### config.mk
export PLATFORM = asap7
export DESIGN_NAME = rv_mem_bridge
export DESIGN_NICKNAME = d
export VERILOG_FILES = /design/src/rtl/rv_mem_bridge.sv
export SDC_FILE = /design/constraint.sdc
export NUM_CORES = 1
export LEC_CHECK = 0
export BUFFER_PORTS_ARGS = -buffer_cell BUFx2_ASAP7_75t_R
export CELL_PAD_IN_SITES_DETAIL_PLACEMENT = 1
export CELL_PAD_IN_SITES_GLOBAL_PLACEMENT = 1
export CORE_ASPECT_RATIO = 2
export CORE_MARGIN = 3
export CORE_UTILIZATION = 30
export CORNER = BC
export DETAILED_ROUTE_END_ITERATION = 7
export PLACE_DENSITY = 0.62
export SYNTH_ARGS = -nofsm -noshare
export SYNTH_HDL_FRONTEND = slang
export SYNTH_SLANG_ARGS = --single-unit
export TNS_END_PERCENT = 5
### constraint.sdc
# times in ps, capacitances in fF
create_clock -name clk -period 305 [get_ports clk]
set_input_delay 45.75 -clock clk [delete_from_list [all_inputs] [get_ports clk]]
set_output_delay 45.75 -clock clk [all_outputs]
set_load 2 [all_outputs]
### src/rtl/rv_mem_bridge.sv
// Multicycle memory bridge: turns single-word core load/store requests into a
// req/ack bus transfer with alignment checking and a hung-bus timeout.
module rv_mem_bridge #(
  parameter int unsigned AW      = 32,
  parameter int unsigned DW      = 32,
  parameter int unsigned TIMEOUT = 255
) (
  input  logic          clk,
  input  logic          rst,
  input  logic          i_core_req,
  input  logic          i_core_we,
  input  logic [AW-1:0] i_core_addr,
  input  logic [DW-1:0] i_core_wdata,
  output logic [DW-1:0] o_core_rdata,
  output logic          o_core_done,
  output logic          o_core_err,
  output logic          o_core_stall,
  output logic          o_mem_req,
  output logic          o_mem_we,
  output logic [AW-1:0] o_mem_addr,
  output logic [DW-1:0] o_mem_wdata,
  input  logic [DW-1:0] i_mem_rdata,
  input  logic          i_mem_ack
);

  localparam int unsigned CW = $clog2(TIMEOUT + 1);

  typedef enum logic [1:0] {S_IDLE, S_WAIT, S_DONE, S_ERR} state_t;

  state_t        r_state;
  logic [CW-1:0] r_cnt;
  logic          r_mem_req;
  logic          r_mem_we;
  logic [AW-1:0] r_mem_addr;
  logic [DW-1:0] r_mem_wdata;
  logic [DW-1:0] r_core_rdata;
  logic          r_core_done;
  logic          r_core_err;
  logic          w_misalign;
  logic          w_limit;

  assign w_misalign = (i_core_addr[1:0] != 2'b00);
  assign w_limit    = (r_cnt == CW'(TIMEOUT - 1));

  // Stall is the only combinational output: the core waits until a result pulse.
  assign o_core_stall = i_core_req & ~r_core_done & ~r_core_err;

  assign o_core_rdata = r_core_rdata;
  assign o_core_done  = r_core_done;
  assign o_core_err   = r_core_err;
  assign o_mem_req    = r_mem_req;
  assign o_mem_we     = r_mem_we;
  assign o_mem_addr   = r_mem_addr;
  assign o_mem_wdata  = r_mem_wdata;

  // Control FSM; result pulses default low so DONE/ERR last exactly one cycle.
  always_ff @(posedge clk or posedge rst) begin
    if (rst) begin
      r_state      <= S_IDLE;
      r_cnt        <= '0;
      r_mem_req    <= 1'b0;
      r_mem_we     <= 1'b0;
      r_mem_addr   <= '0;
      r_mem_wdata  <= '0;
      r_core_rdata <= '0;
      r_core_done  <= 1'b0;
      r_core_err   <= 1'b0;
    end else begin
      r_core_done <= 1'b0;
      r_core_err  <= 1'b0;
      case (r_state)
        S_IDLE: begin
          if (i_core_req) begin
            if (w_misalign) begin
              r_core_err <= 1'b1;
              r_state    <= S_ERR;
            end else begin
              r_mem_we    <= i_core_we;
              r_mem_addr  <= i_core_addr;
              r_mem_wdata <= i_core_wdata;
              r_cnt       <= '0;
              r_mem_req   <= 1'b1;
              r_state     <= S_WAIT;
            end
          end
        end
        S_WAIT: begin
          // An ack on the final allowed cycle still counts as success.
          if (i_mem_ack) begin
            if (!r_mem_we) r_core_rdata <= i_mem_rdata;
            r_mem_req   <= 1'b0;
            r_core_done <= 1'b1;
            r_state     <= S_DONE;
          end else if (w_limit) begin
            r_mem_req  <= 1'b0;
            r_core_err <= 1'b1;
            r_state    <= S_ERR;
          end else begin
            r_cnt <= r_cnt + CW'(1);
          end
        end
        S_DONE:  r_state <= S_IDLE;
        S_ERR:   r_state <= S_IDLE;
        default: r_state <= S_IDLE;
      endcase
    end
  end

endmodule
=== Word level (Yosys, flattened, before mapping) ===
Index checks and enable logic that the tools add are counted.

* Latch bits: 0
* Output and inout port bits: 101
* RAM bits: 0
* Memories: 0
* Bits of input ports: 101
* Flip-flop bits (word level): 110
* Memory bits (read-only): 0

* Multiplexer cells: 22
* Divide/modulo/power cells: 0
* $lt $le $gt $ge: 0
* Multiply operators: 0
* Bitwise logic cells: 6
* Shifts and indexed selects: 0
* Reductions and logical operators: 9
* Add/sub/neg operators: 1
* Equal/unequal tests: 9

{| class="wikitable"
|+ Operators with widths
! cell !! count
|-
| $mux 8 || 4
|-
| $pmux 8 s2 || 1
|-
| $mux 1 || 10
|-
| $add 8x1->8 const B || 1
|-
| $eq 8x8->1 const B || 1
|-
| $mux 2 || 4
|-
| $ne 2x2->1 const B || 4
|-
| $pmux 2 s3 || 1
|-
| $reduce_and 3->1 || 2
|-
| $reduce_and 5->1 || 1
|-
| $eq 2x2->1 const B || 2
|-
| $not 1->1 || 4
|-
| $pmux 1 s2 || 2
|-
| $reduce_and 4->1 || 1
|-
| $reduce_bool 2->1 || 2
|-
| $ne 3x3->1 const B || 1
|-
| $and 1x1->1 || 2
|-
| $eq 2x1->1 const B || 1
|-
| $logic_not 2->1 || 1
|-
| $reduce_and 2->1 || 1
|-
| $reduce_or 2->1 || 1
|}

=== Logic depth before layout (Yosys ltp) ===
* Word-level depth: 4
* Mapped depth: 6

=== Least setup slack after synthesis ===
Ideal clock, no wire load.

* Path kind: flip-flop to flip-flop
* Start: register r_state[1]
* End: register r_core_rdata[10], in the netlist o_core_rdata[10]
* Slack: 123.8 ps
* Library setup time: 14.7 ps
* Period minus slack after synthesis: 181.2 ps
* Cell stages (with the launch flop): 7
* Path buffers: 2
* Arrival: 166.5 ps
* Required time: 290.3 ps
* Path through: DFFASRHQNx1 INVx1 OR4x1 BUFx3 BUFx3 NAND2x1 OA21x2

* Word-level cells in the longest chain between the ends: 2

{| class="wikitable"
|+ Ends and longest elaborated chain
! element !! line !! RTL
|-
| start, declared || 30 || <nowiki>state_t r_state;</nowiki>
|-
| start signal, assigned || 59 || <nowiki>r_state <= S_IDLE;</nowiki>
|-
| start signal, assigned || 76 || <nowiki>r_state <= S_ERR;</nowiki>
|-
| start signal, assigned || 83 || <nowiki>r_state <= S_WAIT;</nowiki>
|-
| $eq 2x1->1 || 71 || <nowiki>case (r_state)</nowiki>
|-
| $reduce_and 3->1 (no source line) || -- ||
|-
| end signal, assigned || 90 || <nowiki>if (!r_mem_we) r_core_rdata <= i_mem_rdata;</nowiki>
|-
| end, declared || 36 || <nowiki>logic [DW-1:0] r_core_rdata;</nowiki>
|}

No other way between the ends.
A chain may end at the register's enable or synchronous reset.

=== Worst setup path in the final report ===
* Start: register r_state[1]
* End: register r_core_rdata[4], in the netlist o_core_rdata[4]

The elaborated chain is that of the path after synthesis.

==> results.tsv <==
metric	value	unit
status	complete, no violations	
synth_cell_type_count	25	
syn_area	72.1	sq um
period_needed	232	ps
fin_crit_sh	76.2	%
ctsResizeCount	0	
clk_path_buf_depth	2	
power_density	27700	nW/um^2
io_buffers	201	
overflow	0	
worstSetupPathType	register to register	
hold-worst-slack	13.8	ps
slowest_delay	57	ps
htreeDepth	3	
ys_top_cells_by_area	DFFASRHQNx1 (58%), OA21x2 (14%), AO21x1 (8.4%)	
cts_hold_buffers	0	
drive_gt1_share	42.6	%
stdcell_area	97.4	sq um
core	236	sq um
grt_pass1_vias	5559	
finClkSkew	3.24	ps
routedWlPerCell	2.40	um
clock_latency	44	ps
setup-violations-final	0	
seq_power_share	38.8	%
diodes	0	
irDropWorstVdd	8790	uV
cts_tree	built	
nFillCells	1537	
hold_viol_final	0	
cts.clk_slew.worst_paths	17	ps
p_leak	42.9	nW
synth_warnings	1	
final_max_slew_viol_count	0	
max_freq	4300	MHz
drtAntennaViolNets	0	
rsz0062_at_grt	no	
synth_seq_cells	110	
mostFrequentLayoutCells	BUFx2 (201), INVx1 (111), DFFASRHQNx1 (110), TIEHIx1 (110), OA21x2 (97)	
synth.largest_area_cell	DFFASRHQNx1	
vias	5495	
io_pins	202	
swShare	35.2	%
nets	896	
worstPathRequired	335	ps
multi_input_area	23.4	sq um
synthCells	492	
layout_commonest_cell	BUFx2	
syn2layout_area_growth	35.1	%
cts_buffers	9	
gp_congestion	0.546	
routed_via_density	5.72	
hold_path_class	input port to register	
clock_power_share	12.9	%
fp-row-count	80	
cp.buffers_inverters	2	
design.die.area	474	sq um
crit_family	simple AND/OR/NAND/NOR gates	
grt_start_max_net_pins	68	
drc	0	
first_iter_violations	115	
tns	0	ps
cts_setup_buffers	0	
drt-pass1-iter-count	4	
ys_seq_area_share	57.8	%
grt_pass1_wl	3350	um
cts.sinks	110	
grt_use_total	5.80	%
dp_hpwl	1860	um
drt_wl_total	2300	um
crit_path_end_kind	register	
regArea	41.7	sq um
crit_path_top_delay_cell	DFFASRHQNx1	
cell_internal_pwr	0.00175	W
die_w	17.0	um
tightest_slew	117	ps
cp.arrival	262	ps
slew_headroom	63.4	%
synth_top_area_share	57.8	%
die_h	27.9	um
worstPathCellList	INVx1 -> OR4x2 -> BUFx3 -> NAND2x1 -> OA21x2	
avgSynthCellArea	0.147	sq um
startpoint_type	register	
power.switching	0.000947	W
dpl-instance-area	95.2	sq um
maxCapViolCount	0	
crit_fanout	24	
start_util	30.6	%
cts_root_buffer	BUFx8	
combPwrFrac	48.2	%
-- sequential cells by signal, summed over array words and instances, names as in the netlist --
signal,cells
r_state,2
o_mem_addr,32
o_core_err,1
o_mem_req,1
o_core_done,1
o_core_rdata,32
o_mem_wdata,32
r_cnt,8
o_mem_we,1
-- synth_stat cells --
master       count
INVx1          112
DFFASRHQNx1    110
OA21x2          97
AO21x1          69
NAND2x1         35
BUFx2           21
AND3x1           7
BUFx3            7
AND2x2           5
NOR2x1           3
OA211x2          3
OR2x2            3
OR3x1            3
OR4x1            3
OR5x1            3
AOI21x1          2
AO211x2          1
AO21x2           1
AO221x2          1
AO22x1           1
AOI211x1         1
AOI22x1          1
NAND3x1          1
OAI21x1          1
TIEHIx1          1
-- worst paths after layout --
kind,slack [ps],cells past startpoint,to,from
worst max-delay path,73,5,o_core_rdata[4],r_state[1]
worst min register to register,42,1,r_cnt[4],r_cnt[4]
worst max register to register,73,5,o_core_rdata[4],r_state[1]
min in group asynchronous,26,2,o_mem_addr[18],rst
worst min-delay path,14,2,o_mem_wdata[8],i_core_wdata[8]
max in group asynchronous,200,3,o_mem_wdata[18],rst
-- logic make-up (layout without fill, tap and decap cells) --
logic type / after synthesis / after routing / synth area share (%)
other: 1 / 110 / 0.0607
buffers and inverters: 140 / 339 / 9.77
and+or+nand+nor: 63 / 63 / 7.93
AOI/OAI and AO/OA: 178 / 178 / 24.4
DFF: 110 / 110 / 57.8
-- area by class of cell --
type / instances / area share (%)
tie: 110 / 4.94
multi-input combinational: 241 / 24.0
timing repair buffer: 211 / 16.2
clock buffer: 9 / 1.62
inverter: 112 / 5.04
clock inverter: 7 / 0.614
sequential: 110 / 42.8
tap: 160 / 4.79
-- layer usage --
metal	share of wire, %	global-route usage, %	up-vias	wire length (um)
M1	-	-	2047	-
M2	36	11.3	3033	823
M3	39	9.61	342	899
M4	19	5.46	71	440
M5	6.1	2.64	2	140
M6	0	0	0	0
M7	0	0	-	0
-- power groups by stage --
stage	clock [W]	sequential [W]	combinational [W]
finish	0.000349	0.00105	0.00130
global route	0.000371	0.00106	0.00138
CTS	0.000356	0.00105	0.00133
detailed placement	0	0.00106	0.00132
global placement	0	0.00106	0.00130
floorplan	0	0.00105	0.000916
-- metrics by stage --
step,total power (W),cells,setup WS [ps],utilization (%)
after floorplan,0.00197,601,56.2,-
after global placement,0.00236,944,82.8,40.4
after detailed placement,0.00239,944,77.7,40.4
after CTS,0.00273,960,73.8,41.3
after global routing,0.00281,960,63.9,41.3
final,0.00269,960,72.6,41.3
Note: power is estimated with default switching activity, not from simulation.
